[src/rtl/axi_read_arbiter_pkg.sv]
// Shared widths, FSM state and master-index types for the two-master AXI read arbiter.
package axi_read_arbiter_pkg;

  localparam int unsigned AXI_ID_BITS    = 4;
  localparam int unsigned AXI_IDS_BITS   = 8;
  localparam int unsigned AXI_ADDR_BITS  = 32;
  localparam int unsigned AXI_LEN_BITS   = 4;
  localparam int unsigned AXI_SIZE_BITS  = 3;
  localparam int unsigned AXI_BURST_BITS = 2;
  localparam int unsigned AXI_DATA_BITS  = 32;
  localparam int unsigned AXI_RESP_BITS  = 2;

  typedef enum logic [1:0] {
    IDLE = 2'd0,
    ADDR = 2'd1,
    DATA = 2'd2
  } arb_state_e;

  // Master index: 0 = instruction cache, 1 = data cache.
  typedef logic [0:0] mst_t;

endpackage

[src/rtl/axi_read_arbiter_if.sv]
// AXI read-channel bundle (AR + R); ID width differs between master and slave sides.
interface axi_read_arbiter_if
  import axi_read_arbiter_pkg::*;
#(
  parameter int unsigned ID_BITS = AXI_ID_BITS
);

  logic [ID_BITS-1:0]        arid;
  logic [AXI_ADDR_BITS-1:0]  araddr;
  logic [AXI_LEN_BITS-1:0]   arlen;
  logic [AXI_SIZE_BITS-1:0]  arsize;
  logic [AXI_BURST_BITS-1:0] arburst;
  logic                      arvalid;
  logic                      arready;

  logic [ID_BITS-1:0]        rid;
  logic [AXI_DATA_BITS-1:0]  rdata;
  logic [AXI_RESP_BITS-1:0]  rresp;
  logic                      rlast;
  logic                      rvalid;
  logic                      rready;

  modport master (
    output arid, araddr, arlen, arsize, arburst, arvalid, rready,
    input  arready, rid, rdata, rresp, rlast, rvalid
  );

  modport slave (
    input  arid, araddr, arlen, arsize, arburst, arvalid, rready,
    output arready, rid, rdata, rresp, rlast, rvalid
  );

endinterface

[src/rtl/axi_read_arbiter_rr_pointer.sv]
// Two-requester round-robin pick with registered last_grant, updated when a burst completes.
module axi_read_arbiter_rr_pointer
  import axi_read_arbiter_pkg::*;
(
  input  logic       clk,
  input  logic       rst,
  input  logic [1:0] req,
  input  logic       done,
  input  mst_t       done_idx,
  output mst_t       pick_c,
  output mst_t       last_grant
);

  // Reset to M1 so that M0 wins the first tie.
  always_ff @(posedge clk or posedge rst) begin
    if (rst) begin
      last_grant <= mst_t'(1'b1);
    end else if (done) begin
      last_grant <= done_idx;
    end
  end

  assign pick_c = (req == 2'b11) ? mst_t'(~last_grant) : mst_t'(req[1]);

endmodule

[src/rtl/axi_read_arbiter.sv]
// Two-master to one-slave AXI read arbiter, one burst outstanding, round-robin on ties.
module axi_read_arbiter
  import axi_read_arbiter_pkg::*;
(
  input logic               clk,
  input logic               rst,
  axi_read_arbiter_if.slave  m0,
  axi_read_arbiter_if.slave  m1,
  axi_read_arbiter_if.master s
);

  localparam int unsigned TAG_BITS = AXI_IDS_BITS - AXI_ID_BITS;

  arb_state_e state;
  mst_t       g;
  mst_t       pick;
  mst_t       last_grant;
  logic       in_addr, in_data;
  logic       addr0, addr1, data0, data1;
  logic       ar_hs, r_done;
  logic       unused_rid_hi;

  axi_read_arbiter_rr_pointer u_rr (
    .clk        (clk),
    .rst        (rst),
    .req        ({m1.arvalid, m0.arvalid}),
    .done       (r_done),
    .done_idx   (g),
    .pick_c     (pick),
    .last_grant (last_grant)
  );

  always_ff @(posedge clk or posedge rst) begin
    if (rst) begin
      state <= IDLE;
      g     <= mst_t'(1'b0);
    end else begin
      case (state)
        IDLE: if (m0.arvalid || m1.arvalid) begin
          g     <= pick;
          state <= ADDR;
        end
        ADDR: if (ar_hs) state <= DATA;
        DATA: if (r_done) state <= IDLE;
        default: state <= IDLE;
      endcase
    end
  end

  assign in_addr = (state == ADDR);
  assign in_data = (state == DATA);
  assign addr0   = in_addr && (g == mst_t'(1'b0));
  assign addr1   = in_addr && (g == mst_t'(1'b1));
  assign data0   = in_data && (g == mst_t'(1'b0));
  assign data1   = in_data && (g == mst_t'(1'b1));

  assign ar_hs  = s.arvalid && s.arready;
  assign r_done = s.rvalid && s.rready && s.rlast && in_data;

  // AR path: granted master's request forwarded with its index as the ID tag.
  assign s.arvalid = (addr0 && m0.arvalid) || (addr1 && m1.arvalid);
  assign s.arid    = addr1 ? {TAG_BITS'(g), m1.arid}    : addr0 ? {TAG_BITS'(g), m0.arid} : '0;
  assign s.araddr  = addr1 ? m1.araddr  : addr0 ? m0.araddr  : '0;
  assign s.arlen   = addr1 ? m1.arlen   : addr0 ? m0.arlen   : '0;
  assign s.arsize  = addr1 ? m1.arsize  : addr0 ? m0.arsize  : '0;
  assign s.arburst = addr1 ? m1.arburst : addr0 ? m0.arburst : '0;
  assign m0.arready = addr0 && s.arready;
  assign m1.arready = addr1 && s.arready;

  // R path: purely combinational steering to the granted master.
  assign s.rready  = (data0 && m0.rready) || (data1 && m1.rready);
  assign m0.rvalid = data0 && s.rvalid;
  assign m1.rvalid = data1 && s.rvalid;
  assign m0.rid    = data0 ? s.rid[AXI_ID_BITS-1:0] : '0;
  assign m1.rid    = data1 ? s.rid[AXI_ID_BITS-1:0] : '0;
  assign m0.rdata  = data0 ? s.rdata : '0;
  assign m1.rdata  = data1 ? s.rdata : '0;
  assign m0.rresp  = data0 ? s.rresp : '0;
  assign m1.rresp  = data1 ? s.rresp : '0;
  assign m0.rlast  = data0 && s.rlast;
  assign m1.rlast  = data1 && s.rlast;

  // Upper RID bits carry the master tag, already known from g.
  assign unused_rid_hi = ^{s.rid[AXI_IDS_BITS-1:AXI_ID_BITS], last_grant};

endmodule

[src/flat_wrapper.sv]
// flat-port wrapper written by rule: the top's interface ports become plain ports
module axi_read_arbiter_flat import axi_read_arbiter_pkg::*;
  (clk, rst, m0_arid, m0_araddr, m0_arlen, m0_arsize, m0_arburst, m0_arvalid, m0_rready, m0_arready, m0_rid, m0_rdata, m0_rresp, m0_rlast, m0_rvalid, m1_arid, m1_araddr, m1_arlen, m1_arsize, m1_arburst, m1_arvalid, m1_rready, m1_arready, m1_rid, m1_rdata, m1_rresp, m1_rlast, m1_rvalid, s_arid, s_araddr, s_arlen, s_arsize, s_arburst, s_arvalid, s_rready, s_arready, s_rid, s_rdata, s_rresp, s_rlast, s_rvalid);
  axi_read_arbiter_if #(.ID_BITS(AXI_ID_BITS)) m0_i ();
  axi_read_arbiter_if #(.ID_BITS(AXI_ID_BITS)) m1_i ();
  axi_read_arbiter_if #(.ID_BITS(AXI_IDS_BITS)) s_i ();
  input logic clk;
  input logic rst;
  input wire logic [$bits(m0_i.arid)-1:0] m0_arid;
  input wire logic [$bits(m0_i.araddr)-1:0] m0_araddr;
  input wire logic [$bits(m0_i.arlen)-1:0] m0_arlen;
  input wire logic [$bits(m0_i.arsize)-1:0] m0_arsize;
  input wire logic [$bits(m0_i.arburst)-1:0] m0_arburst;
  input wire logic [$bits(m0_i.arvalid)-1:0] m0_arvalid;
  input wire logic [$bits(m0_i.rready)-1:0] m0_rready;
  output wire logic [$bits(m0_i.arready)-1:0] m0_arready;
  output wire logic [$bits(m0_i.rid)-1:0] m0_rid;
  output wire logic [$bits(m0_i.rdata)-1:0] m0_rdata;
  output wire logic [$bits(m0_i.rresp)-1:0] m0_rresp;
  output wire logic [$bits(m0_i.rlast)-1:0] m0_rlast;
  output wire logic [$bits(m0_i.rvalid)-1:0] m0_rvalid;
  input wire logic [$bits(m1_i.arid)-1:0] m1_arid;
  input wire logic [$bits(m1_i.araddr)-1:0] m1_araddr;
  input wire logic [$bits(m1_i.arlen)-1:0] m1_arlen;
  input wire logic [$bits(m1_i.arsize)-1:0] m1_arsize;
  input wire logic [$bits(m1_i.arburst)-1:0] m1_arburst;
  input wire logic [$bits(m1_i.arvalid)-1:0] m1_arvalid;
  input wire logic [$bits(m1_i.rready)-1:0] m1_rready;
  output wire logic [$bits(m1_i.arready)-1:0] m1_arready;
  output wire logic [$bits(m1_i.rid)-1:0] m1_rid;
  output wire logic [$bits(m1_i.rdata)-1:0] m1_rdata;
  output wire logic [$bits(m1_i.rresp)-1:0] m1_rresp;
  output wire logic [$bits(m1_i.rlast)-1:0] m1_rlast;
  output wire logic [$bits(m1_i.rvalid)-1:0] m1_rvalid;
  output wire logic [$bits(s_i.arid)-1:0] s_arid;
  output wire logic [$bits(s_i.araddr)-1:0] s_araddr;
  output wire logic [$bits(s_i.arlen)-1:0] s_arlen;
  output wire logic [$bits(s_i.arsize)-1:0] s_arsize;
  output wire logic [$bits(s_i.arburst)-1:0] s_arburst;
  output wire logic [$bits(s_i.arvalid)-1:0] s_arvalid;
  output wire logic [$bits(s_i.rready)-1:0] s_rready;
  input wire logic [$bits(s_i.arready)-1:0] s_arready;
  input wire logic [$bits(s_i.rid)-1:0] s_rid;
  input wire logic [$bits(s_i.rdata)-1:0] s_rdata;
  input wire logic [$bits(s_i.rresp)-1:0] s_rresp;
  input wire logic [$bits(s_i.rlast)-1:0] s_rlast;
  input wire logic [$bits(s_i.rvalid)-1:0] s_rvalid;
  assign m0_i.arid = m0_arid;
  assign m0_i.araddr = m0_araddr;
  assign m0_i.arlen = m0_arlen;
  assign m0_i.arsize = m0_arsize;
  assign m0_i.arburst = m0_arburst;
  assign m0_i.arvalid = m0_arvalid;
  assign m0_i.rready = m0_rready;
  assign m0_arready = m0_i.arready;
  assign m0_rid = m0_i.rid;
  assign m0_rdata = m0_i.rdata;
  assign m0_rresp = m0_i.rresp;
  assign m0_rlast = m0_i.rlast;
  assign m0_rvalid = m0_i.rvalid;
  assign m1_i.arid = m1_arid;
  assign m1_i.araddr = m1_araddr;
  assign m1_i.arlen = m1_arlen;
  assign m1_i.arsize = m1_arsize;
  assign m1_i.arburst = m1_arburst;
  assign m1_i.arvalid = m1_arvalid;
  assign m1_i.rready = m1_rready;
  assign m1_arready = m1_i.arready;
  assign m1_rid = m1_i.rid;
  assign m1_rdata = m1_i.rdata;
  assign m1_rresp = m1_i.rresp;
  assign m1_rlast = m1_i.rlast;
  assign m1_rvalid = m1_i.rvalid;
  assign s_arid = s_i.arid;
  assign s_araddr = s_i.araddr;
  assign s_arlen = s_i.arlen;
  assign s_arsize = s_i.arsize;
  assign s_arburst = s_i.arburst;
  assign s_arvalid = s_i.arvalid;
  assign s_rready = s_i.rready;
  assign s_i.arready = s_arready;
  assign s_i.rid = s_rid;
  assign s_i.rdata = s_rdata;
  assign s_i.rresp = s_rresp;
  assign s_i.rlast = s_rlast;
  assign s_i.rvalid = s_rvalid;
  axi_read_arbiter u_core (.clk(clk), .rst(rst), .m0(m0_i), .m1(m1_i), .s(s_i));
endmodule
[config.mk]
export PLATFORM = ihp-sg13g2
export DESIGN_NAME = axi_read_arbiter_flat
export DESIGN_NICKNAME = d
export VERILOG_FILES = /design/src/rtl/axi_read_arbiter_pkg.sv /design/src/rtl/axi_read_arbiter_if.sv /design/src/rtl/axi_read_arbiter_rr_pointer.sv /design/src/rtl/axi_read_arbiter.sv /design/src/flat_wrapper.sv
export SDC_FILE = /design/constraint.sdc
export NUM_CORES = 1
export LEC_CHECK = 0
export BUFFER_PORTS_ARGS = -buffer_cell sg13g2_buf_4
export CORE_AREA = 18 18 100 135
export DETAILED_ROUTE_END_ITERATION = 10
export DIE_AREA = 0 0 118 153
export PLACE_DENSITY = 0.75
export SLEW_MARGIN = 30
export SYNTH_ARGS = -nofsm -noshare
export SYNTH_HDL_FRONTEND = slang
export SYNTH_SLANG_ARGS = --single-unit
[constraint.sdc]
create_clock -name clk -period 0.8 [get_ports clk]
set_input_delay 0.12 -clock clk [delete_from_list [all_inputs] [get_ports clk]]
set_output_delay 0.12 -clock clk [all_outputs]
set_load 0.02 [all_outputs]
==> impl_metrics.py, run 1 <==
metrics = {
    "run_status": {
        "status": "finished with violations",
        "violations": "negative setup slack",
    },
    "worst_setup_path": {
        "r2r_slack_ns": -0.13,
        "setup.worst_path.start_class": "flop",
        "worstPathMaxFanout": 8,
        "path_buf_inv": 3,
        "path_class": "flop to output pin",
        "crit_path_max_incr_delay_ns": 0.19,
        "critical-path-top-delay-family": "buffers and inverters",
        "startpoint": "u_core.state[0]$_DFFE_PP0P_",
        "endpoint": "s_araddr[2]",
        "worst-path-stages": 6,
        "worst_ep_arrival_time_ns": 1.07,
        "end_kind": "output pin",
        "rr_startpoint": "u_core.g$_DFFE_PP0P_",
        "ff2ff_path_depth": 5,
        "r2r-end": "u_core.u_rr.last_grant$_DFFE_PP1P_",
        "critPathRequiredTime_ns": 0.68,
        "cpMaxStageDelayCell": "dfrbpq_2",
        "critical_path.cell_chain": "nor2b_2 -> nand2_2 -> buf_8 -> buf_16 -> o21ai_1 -> buf_4",
    },
    "clock_network": {
        "cts_tree": "built",
        "insertion_delay_ns": 0.16,
        "clock_sinks": 4,
        "cts_max_path_buffers": 2,
        "clkTransAtPathRegs_ns": 0.03,
        "cts_root_buf": "buf_4",
        "ctsHoldBuffers": 0,
        "cts_max_level": 1,
        "cts_buffers": 3,
    },
    "finish": {
        "drive_gt1_share_pct": 62.41,
        "stdcell_count": 580,
        "antenna_cells": 0,
        "finalNetCount": 722,
        "area_delta_synth_final_pct": 224.7,
        "design_area_um2": 8196,
    },
    "sta": {
        "fin_crit_sh_pct": 148.3,
        "slew_headroom_pct": 93.48,
        "drv_fanout": 0,
        "fin_crit_ns": 1.186,
        "fmax_ghz": 0.8429,
        "drv_slew": 0,
        "worst_slack_ns": -0.3864,
        "final-hold-violation-count": 0,
        "max_slew.worst_pin.slew_ns": 0.1635,
        "setup_violations": 133,
        "rsz0062_at_grt": "yes",
        "skew_ns": 0.0003588,
    },
    "drt": {
        "wl_per_cell_um": 30.74,
        "ant_nets": 0,
        "vias_per_cell": 5.026,
        "vias": 2915,
        "drc_errors": 0,
        "drt_iter0_markers": 126,
        "postRouteWirelength_um": 17830,
        "first_pass_iters": 5,
    },
    "power_and_ir_drop": {
        "p_leak_uw": 0.2197,
        "power_frac_comb_pct": 91.9,
        "p_int_uw": 4767,
        "p_sw_uw": 3468,
        "ir_worst_vdd_v": 0.01708,
        "p_clk_share_pct": 2.6,
        "pwr-share-seq_pct": 5.5,
        "swShare_pct": 42.11,
        "powerDensity_nw_per_um2": 1005,
    },
    "global_routing": {
        "grt.overflow.total": 0,
        "grt_max_degree": 9,
        "antenna_found_initial": 0,
        "grt_pass1_wl_um": 25360,
        "grt_pass1_vias": 2880,
        "grt_usage_pct": 13.15,
    },
    "floorplan": {
        "initial_core_util_pct": 27.27,
        "tap_cells": 0,
        "die_y_um": 153,
        "core_area_um2": 9253,
        "pin_count": 274,
        "num_rows": 30,
        "die_area_um2": 18050,
        "die_w_um": 118,
    },
    "synth": {
        "synth_area_um2": 2524,
        "syn_avg_cell_area_um2": 9.245,
        "ys_seq_area_share_pct": 7.764,
        "synthCells": 273,
        "ys_types": 23,
        "ys_ff_latch": 4,
        "synth_compound_area_share_pct": 17.83,
        "synth_comb_area_leader": "simple AND/OR/NAND/NOR gates",
        "yosys.area_share.simple_pct": 51.12,
        "synth_xor_area_share_pct": 0,
        "ys_warn_count": 1,
        "synthMuxAreaShare_pct": 2.157,
    },
    "place": {
        "port_buffers": 266,
        "gp_routability_congestion": 0.6392,
        "placed_cell_area_um2": 6887,
        "dp_hpwl_um": 14250,
        "dp_cells": 570,
    },
    "run": {
        "drv_cap": 0,
    },
    "worst_hold_path": {
        "hold_path_class": "primary input to flop",
    },
}
-- timing repair --
| item | 4_1_cts | 5_1_grt |
|---|---|---|
| setup endpoints to repair | 133 | 133 |
| resized for setup | 114 | 16 |
| pin swaps | 84 | 13 |
| setup buffers | 3 | 6 |
| endpoints found under the hold margin | 0 | 0 |
-- placed cells by master, fill, tap and decap left out, types with 7 or more instances in the layout --
cell / n
buf_8: 98
nand3_1: 46
buf_1: 20
o21ai_1: 46
inv_1: 49
buf_2: 7
and2_1: 41
buf_4: 196
and2_2: 41
buf_16: 10
-- flip-flops by register name, indices dropped and copies added, names as in the netlist --
register,cells
u_core.state,2
u_core.g,1
u_core.u_rr.last_grant,1
-- synthesized netlist by cell type --
library cell	n	share of area (%)
and2_1	82	29
inv_1	49	11
nand3_1	46	17
o21ai_1	46	17
buf_2	14	5.0
buf_1	7	2.0
buf_4	4	2.3
dfrbpq_1	4	7.8
mux2_1	3	2.2
and3_1	2	1.0
nor2_1	2	0.58
nor3_1	2	0.72
or2_1	2	0.72
a21o_1	1	0.50
a21oi_1	1	0.36
a22oi_1	1	0.43
buf_8	1	0.93
nand2_2	1	0.43
nand2b_1	1	0.36
nand4_1	1	0.43
nor2b_1	1	0.36
nor2b_2	1	0.50
tielo	1	0.29
-- power by group through the flow --
stage               logic [uW]  clock network [uW]  registers [uW]
floorplan                 3020                   0             454
global placement          6170                   0             447
detailed placement        6230                   0             448
CTS                       7050                 212             457
global route              7990                 226             463
finish                    7570                 210             456
-- layout make-up --
cell class,count,area [um2]
Fill cell,291,1058
Timing Repair Buffer,327,5768
Sequential cell,4,201.4
Clock buffer,4,50.80
Tie cell,3,21.77
Multi-Input combinational cell,193,1887
Inverter,49,266.7
-- how the worst min path moves through the flow --
stage                            to  slack [ns]  depth (start not counted)       start
2_1_floorplan  u_core.g$_DFFE_PP0P_        0.20                          1  m0_arvalid
3_3_place_gp   u_core.g$_DFFE_PP0P_        0.30                          2  m0_arvalid
3_5_place_dp   u_core.g$_DFFE_PP0P_        0.30                          2  m0_arvalid
4_1_cts        u_core.g$_DFFE_PP0P_        0.13                          2  m0_arvalid
5_1_grt        u_core.g$_DFFE_PP0P_        0.15                          2  m0_arvalid
6_report       u_core.g$_DFFE_PP0P_        0.14                          2  m0_arvalid
-- per-layer routing --
| layer | up-vias | track usage (%) | wire (um) |
|---|---|---|---|
| Metal1 | 1469 | - | - |
| Metal4 | 4 | 0.2859 | 432 |
| Metal5 | - | 0 | 8 |
| Metal3 | 85 | 20.53 | 8133 |
| Metal2 | 1357 | 33.30 | 9253 |
-- kinds of logic after synthesis --
kind of cell,after synthesis
buffers and inverters,75
AOI/OAI and AO/OA,49
muxes,3
and+or+nand+nor,141
DFF,4
other,1
-- worst reg2reg max path, stage delays in order, from the launching register on --
cell	delay (ns)
dfrbpq_2	0.20
buf_8	0.08
buf_8	0.07
mux2_1	0.15
nand4_1	0.15
mux2_1	0.17
-- per-stage QoR --
step                utilization (%)  total power [uW]  TNS (ns)  hold slack, ns  setup slack, ns
floorplan                         -              3471    -3.527          0.1989          -0.1018
finish                        88.57              8235    -38.46          0.1351          -0.3864
global placement              74.43              6616    -14.10          0.2989          -0.1683
CTS                           86.86              7719    -37.45          0.1343          -0.3503
global route                  88.57              8679    -46.57          0.1462          -0.4357
detailed placement            74.43              6679    -15.56          0.2978          -0.1836
(Power assumes the default switching activity.)
==> inputs of run 2 (changes only) <==
--- a/config.mk
+++ b/config.mk
@@ -10,6 +10,7 @@
 export DETAILED_ROUTE_END_ITERATION = 10
 export DIE_AREA = 0 0 118 153
 export PLACE_DENSITY = 0.75
+export SETUP_SLACK_MARGIN = 0.05
 export SLEW_MARGIN = 30
 export SYNTH_ARGS = -nofsm -noshare
 export SYNTH_HDL_FRONTEND = slang
==> run 2 against run 1 <==
  * The run still ends with negative setup slack unresolved
  * Count of clock-buffer cells in the layout is the same
  * Design area rose by 1.8%
  * Core utilization up 1.6 points
  * Sequential share of layout area about the same
  * Fmax up 0.54%
  * Cell count rose by 1.0%
  * Power grew 4.1%
  * Clock skew grew 0.0018 ns
  * Critical path depth is 1 higher
  * Non-clock buffer count increased by 6
  * Critical endpoint is now s_araddr[28]
==> impl_metrics.py, run 2 (synthesis results as in run 1) <==
metrics = {
    "run_status": {
        "status": "finished with violations",
        "violations": "negative setup slack",
    },
    "place": {
        "dp_cells": 565,
        "place_ws_ns": -0.1762,
        "dp_hpwl_um": 14550,
        "gp_routability_congestion": 0.6296,
        "port_buffers": 266,
    },
    "sta": {
        "max_slew.worst_pin.slew_ns": 0.1353,
        "drv_slew": 0,
        "fin_crit_ns": 1.180,
        "final-hold-violation-count": 0,
        "tns_ns": -39.67,
        "worst_slack_ns": -0.3800,
        "slew_headroom_pct": 94.61,
        "fin_crit_sh_pct": 147.5,
        "skew_ns": 0.002153,
        "fmax_ghz": 0.8474,
        "setup_violations": 133,
        "drv_fanout": 0,
        "rsz0062_at_grt": "yes",
    },
    "finish": {
        "area_delta_synth_final_pct": 230.6,
        "final_cell_mix": "buf_4, buf_8, and2_2",
        "fillCellCount": 239,
        "drive_gt1_share_pct": 70.65,
        "top_register": "u_core.state",
        "stdcell_count": 586,
        "seq_area_um2": 201.4,
        "reg.largest.list": "u_core.state x2, u_core.g x1, u_core.u_rr.last_grant x1",
        "multiInputGateArea_um2": 1965,
        "final_common_cell": "buf_4",
        "antenna_cells": 0,
        "finalNetCount": 728,
        "largest_register_ffs": 2,
    },
    "clock_network": {
        "cts_max_level": 1,
        "clock_sinks": 4,
        "clkTransAtPathRegs_ns": 0.03,
        "cts_tree": "built",
        "cts_max_path_buffers": 2,
        "cts_root_buf": "buf_4",
        "insertion_delay_ns": 0.16,
        "cts_buffers": 3,
    },
    "drt": {
        "vias_per_cell": 5.514,
        "wl_per_cell_um": 34.45,
        "drt_iter0_markers": 256,
        "vias": 3231,
        "first_pass_iters": 4,
        "drc_errors": 0,
        "ant_nets": 0,
        "postRouteWirelength_um": 20190,
    },
    "floorplan": {
        "num_rows": 30,
        "pin_count": 274,
        "initial_core_util_pct": 27.27,
        "tap_cells": 0,
        "core_area_um2": 9253,
        "die_y_um": 153,
        "die_w_um": 118,
        "die_area_um2": 18050,
    },
    "worst_setup_path": {
        "cpMaxStageDelayCell": "dfrbpq_2",
        "critPathRequiredTime_ns": 0.68,
        "worstPathMaxFanout": 8,
        "path_class": "flop to output pin",
        "end_kind": "output pin",
        "worst_ep_arrival_time_ns": 1.06,
        "path_buf_inv": 4,
        "critical_path.cell_chain": "nor2b_2 -> buf_1 -> buf_8 -> buf_8 -> nand3_1 -> o21ai_1 -> buf_4",
        "startpoint": "u_core.state[0]$_DFFE_PP0P_",
        "critical-path-top-delay-family": "buffers and inverters",
        "setup.worst_path.start_class": "flop",
        "crit_path_max_incr_delay_ns": 0.19,
        "crit_top_cell": "buf_8",
        "rr_startpoint": "u_core.g$_DFFE_PP0P_",
    },
    "worst_hold_path": {
        "hold_path_class": "primary input to flop",
        "hp-start": "m0_arvalid",
    },
    "global_routing": {
        "antenna_found_initial": 0,
        "grt_max_degree": 9,
        "grt_usage_pct": 14.25,
        "grt.overflow.total": 0,
        "grt_pass1_wl_um": 27290,
        "grt_pass1_vias": 3020,
    },
    "run": {
        "drv_cap": 0,
    },
    "power_and_ir_drop": {
        "p_leak_uw": 0.2227,
        "ir_worst_vdd_v": 0.01284,
        "powerDensity_nw_per_um2": 1027,
    },
}
==> run 2: changes by cell type in the layout (fill, tap and decap cells not counted), moves of 3 or more <==
cell and delta:
and2_1 -40, and2_2 +40, buf_8 +9, buf_2 +7, buf_1 -4, buf_16 -3, buf_4 -3
==> run 2: worst paths after layout <==
path | endpoint | slack [ns] | depth (start not counted)
worst min register to register | u_core.u_rr.last_grant$_DFFE_PP1P_ | 0.32 | 1
max in group asynchronous | u_core.state[0]$_DFFE_PP0P_ | 0.53 | 2
worst max register to register | u_core.u_rr.last_grant$_DFFE_PP1P_ | -0.12 | 5
worst min-delay path | u_core.g$_DFFE_PP0P_ | 0.13 | 2
worst max-delay path | s_araddr[28] | -0.38 | 7
min in group asynchronous | u_core.g$_DFFE_PP0P_ | 0.25 | 2
==> run 2: per-layer routing <==
metal / global-route usage (%) / routed length, um / up-vias
Metal1: - / - / 1482
Metal2: 39.59 / 10530 / 1560
Metal3: 18.84 / 7749 / 189
Metal4: 1.300 / 1906 / 0
Metal5: 0 / 0 / -
==> run 2: repair_timing <==
action	4_1_cts	5_1_grt
pin swaps	50	16
setup endpoints to repair	133	134
hold endpoints to repair	0	0
gates resized for setup	107	19
setup buffers	12	9
hold buffers	0	0
==> run 2: power breakdown <==
part | internal, uW | switching, uW | total [uW]
Combinational | 4370 | 3510 | 7880
Clock | 150 | 65.6 | 216
Sequential | 412 | 57.2 | 469
Total | 4930 | 3640 | 8570
==> run 2: area by class of cell <==
type,instances,share of cell area (%)
Tie cell,3,0.2610
Multi-Input combinational cell,193,23.55
Inverter,49,3.219
Timing Repair Buffer,333,69.94
Sequential cell,4,2.414
Clock buffer,4,0.6090
==> run 2: stage by stage <==
step	power, uW	area [um2]	utilization, %	hold slack [ns]
after floorplan	3680	2850	-	0.1989
after global placement	6929	7009	75.75	0.2903
after detailed placement	6989	7009	75.75	0.3030
after CTS	7883	8163	88.22	0.1384
after global routing	8971	8343	90.16	0.1335
final	8570	8343	90.16	0.1342
==> run 2: worst reg2reg max path, delay by kind of cell (launching register included) <==
kind	cells	stage delay [ns]
multiplexers	2	0.27
flip-flops	1	0.21
buffers and inverters	2	0.20
AND/OR/NAND/NOR	1	0.13
==> inputs of run 3 (changes only) <==
--- a/config.mk
+++ b/config.mk
@@ -5,12 +5,14 @@
 export SDC_FILE = /design/constraint.sdc
 export NUM_CORES = 1
 export LEC_CHECK = 0
+export ABC_AREA = 1
 export BUFFER_PORTS_ARGS = -buffer_cell sg13g2_buf_4
-export CORE_AREA = 18 18 100 135
+export CORE_AREA = 18 18 104 140
 export DETAILED_ROUTE_END_ITERATION = 10
-export DIE_AREA = 0 0 118 153
-export PLACE_DENSITY = 0.75
+export DIE_AREA = 0 0 122 158
+export PLACE_DENSITY = 0.76
 export SETUP_SLACK_MARGIN = 0.05
+export SKIP_CTS_REPAIR_TIMING = 1
 export SLEW_MARGIN = 30
 export SYNTH_ARGS = -nofsm -noshare
 export SYNTH_HDL_FRONTEND = slang
==> run 3 against run 2 <==
  * The run still ends with negative setup slack unresolved
  * Fmax up 4.8%
  * Critical path depth unchanged
  * Worst setup slack better by 0.054 ns
  * Die area up 6.8%
  * Worst hold slack better by 0.010 ns
  * First-iteration DRC count down 36%
  * Largest cell class unchanged
  * Combinational power down 8.9%
  * Clock skew up 0.0025 ns
==> impl_metrics.py, run 3 <==
metrics = {
    "sta": {
        "fmax_ghz": 0.8883,
        "drv_fanout": 0,
        "setup_violations": 133,
        "fin_crit_sh_pct": 140.7,
        "fin_crit_ns": 1.126,
        "skew_ns": 0.004687,
        "worst_slack_ns": -0.3257,
        "drv_slew": 0,
        "max_slew.worst_pin.slew_ns": 0.1752,
        "rsz0062_at_grt": "yes",
        "final-hold-violation-count": 0,
        "slew_headroom_pct": 93.01,
    },
    "run_status": {
        "status": "finished with violations",
        "violations": "negative setup slack",
    },
    "worst_hold_path": {
        "hp-start": "m1_arvalid",
        "hold_path_class": "primary input to flop",
    },
    "clock_network": {
        "cts_buffers": 3,
        "cts_tree": "built",
        "insertion_delay_ns": 0.16,
        "cts_root_buf": "buf_4",
        "cts_max_path_buffers": 2,
        "clock_sinks": 4,
        "clkTransAtPathRegs_ns": 0.03,
        "cts_max_level": 1,
    },
    "floorplan": {
        "pin_count": 274,
        "num_rows": 32,
        "tap_cells": 0,
        "core_area_um2": 10330,
        "die_y_um": 158,
        "initial_core_util_pct": 29.81,
        "die_area_um2": 19280,
        "die_w_um": 122,
    },
    "place": {
        "place_ws_ns": -0.2441,
        "dp_cells": 611,
        "port_buffers": 266,
        "dp_hpwl_um": 14730,
        "gp_routability_congestion": 0.6263,
    },
    "finish": {
        "antenna_cells": 0,
        "largest_register_ffs": 2,
        "reg.largest.list": "u_core.state x2, u_core.g x1, u_core.u_rr.last_grant x1",
        "drive_gt1_share_pct": 67.52,
        "area_delta_synth_final_pct": 169.4,
        "final_common_cell": "buf_4",
        "finalNetCount": 770,
        "top_register": "u_core.state",
        "final_cell_mix": "buf_4, buf_8, inv_1",
        "stdcell_count": 628,
    },
    "synth": {
        "synthCells": 317,
        "syn_avg_cell_area_um2": 9.719,
        "synth_most_common_cell": "inv_1",
        "ys_types": 18,
        "yosysTopAreaCell": "nor2_2",
        "synth_commonest_cells": "inv_1, nor2_2, nand2_1",
        "yosysTopAreaCellShare_pct": 28.98,
        "ys_seq_area_share_pct": 6.360,
        "netlist_top_cells_area": "nor2_2, inv_1, o21ai_1",
        "ys_ff_latch": 4,
        "synth_area_um2": 3081,
        "ys.flop_type": "dfrbpq_1",
        "ys_warn_count": 1,
    },
    "worst_setup_path": {
        "startpoint": "u_core.state[0]$_DFFE_PP0P_",
        "critPathRequiredTime_ns": 0.68,
        "worstPathMaxFanout": 8,
        "rr_startpoint": "u_core.state[0]$_DFFE_PP0P_",
        "end_kind": "output pin",
        "setup.worst_path.start_class": "flop",
        "path_class": "flop to output pin",
        "worst_ep_arrival_time_ns": 1.01,
    },
    "drt": {
        "wl_per_cell_um": 27.62,
        "vias_per_cell": 4.599,
        "vias": 2888,
        "first_pass_iters": 6,
        "drc_errors": 0,
        "drt_iter0_markers": 165,
        "postRouteWirelength_um": 17350,
        "ant_nets": 0,
    },
    "power_and_ir_drop": {
        "p_leak_uw": 0.2677,
        "p_int_uw": 4478,
        "p_sw_uw": 3400,
        "powerDensity_nw_per_um2": 949.1,
        "p_clk_share_pct": 2.8,
        "ir_worst_vdd_v": 0.01829,
        "pwr-share-seq_pct": 6.0,
        "power_frac_comb_pct": 91.2,
        "swShare_pct": 43.16,
    },
    "run": {
        "drv_cap": 0,
    },
    "global_routing": {
        "grt_usage_pct": 10.61,
        "grt_pass1_vias": 2861,
        "grt_pass1_wl_um": 22120,
        "antenna_found_initial": 0,
        "grt_max_degree": 9,
        "grt.overflow.total": 0,
    },
}
==> run 3: cell count changes after synthesis, sizes merged, moves of 2 or more <==
cell | previous run | this run
or2 | 2 | 0
buf | 26 | 21
mux2 | 3 | 0
and2 | 82 | 1
nand2 | 1 | 60
and3 | 2 | 0
nor2 | 2 | 83
nand3 | 46 | 5
inv | 49 | 92
==> run 3: metrics by stage <==
stage / area [um2] / power, uW / utilization (%) / hold WS [ns] / TNS, ns
after floorplan: 3110 / 3579 / - / 0.2249 / -2.317
after global placement: 7073 / 6218 / 68.43 / 0.2764 / -13.05
after detailed placement: 7087 / 6336 / 68.57 / 0.2994 / -15.29
after CTS: 7138 / 6572 / 69.07 / 0.1428 / -38.27
after global routing: 8301 / 8323 / 80.32 / 0.1422 / -46.99
final: 8301 / 7878 / 80.32 / 0.1445 / -37.60
==> run 3: power groups by stage <==
stage | combinational (uW) | clock [uW] | sequential [uW]
2_1_floorplan | 3100 | 0 | 483
3_3_place_gp | 5750 | 0 | 469
3_5_place_dp | 5860 | 0 | 475
4_1_cts | 5880 | 222 | 473
5_1_grt | 7600 | 241 | 480
6_report | 7180 | 221 | 473
==> run 3: cell families after synthesis <==
family          share of synthesized area [%]
simple gates                            46.82
buf+inv                                 32.74
compound gates                          13.84
flops                                   6.360
other cells                            0.2356
==> run 3: worst max-delay path, stage by stage, from the launching register on <==
cell and delay [ns]:
dfrbpq_2 0.19, buf_1 0.08, nor2_2 0.10, nand2_2 0.09, buf_8 0.11, buf_8 0.09, nor2_2 0.08, buf_8 0.10
==> run 3: layout make-up <==
| type | instances | area [um2] |
|---|---|---|
| flip-flops and latches | 4 | 201.4 |
| tie cells | 3 | 21.77 |
| repair buffers | 326 | 5565 |
| clock buffers | 4 | 50.80 |
| fillers | 405 | 2034 |
| multi-input cells | 199 | 1950 |
| inverters | 92 | 511.7 |
==> run 3: layer usage <==
layer,vias to the layer above,GRT usage (%),wire [um],share of wire [%]
Metal5,-,0,0,0
Metal1,1523,-,-,-
Metal4,0,0.4385,463,2.7
Metal3,63,17.40,7831,45
Metal2,1302,25.48,9052,52
==> run 3: worst paths after layout <==
kind                                                           end  slack [ns]  cells after the start
worst max-delay path                                  m0_rdata[21]       -0.33                      7
worst min-delay path                          u_core.g$_DFFE_PP0P_        0.14                      3
worst max register to register         u_core.state[0]$_DFFE_PP0P_       -0.24                     11
worst min register to register  u_core.u_rr.last_grant$_DFFE_PP1P_        0.30                      2
max in group asynchronous              u_core.state[1]$_DFFE_PP0P_        0.53                      2
min in group asynchronous                     u_core.g$_DFFE_PP0P_        0.25                      2
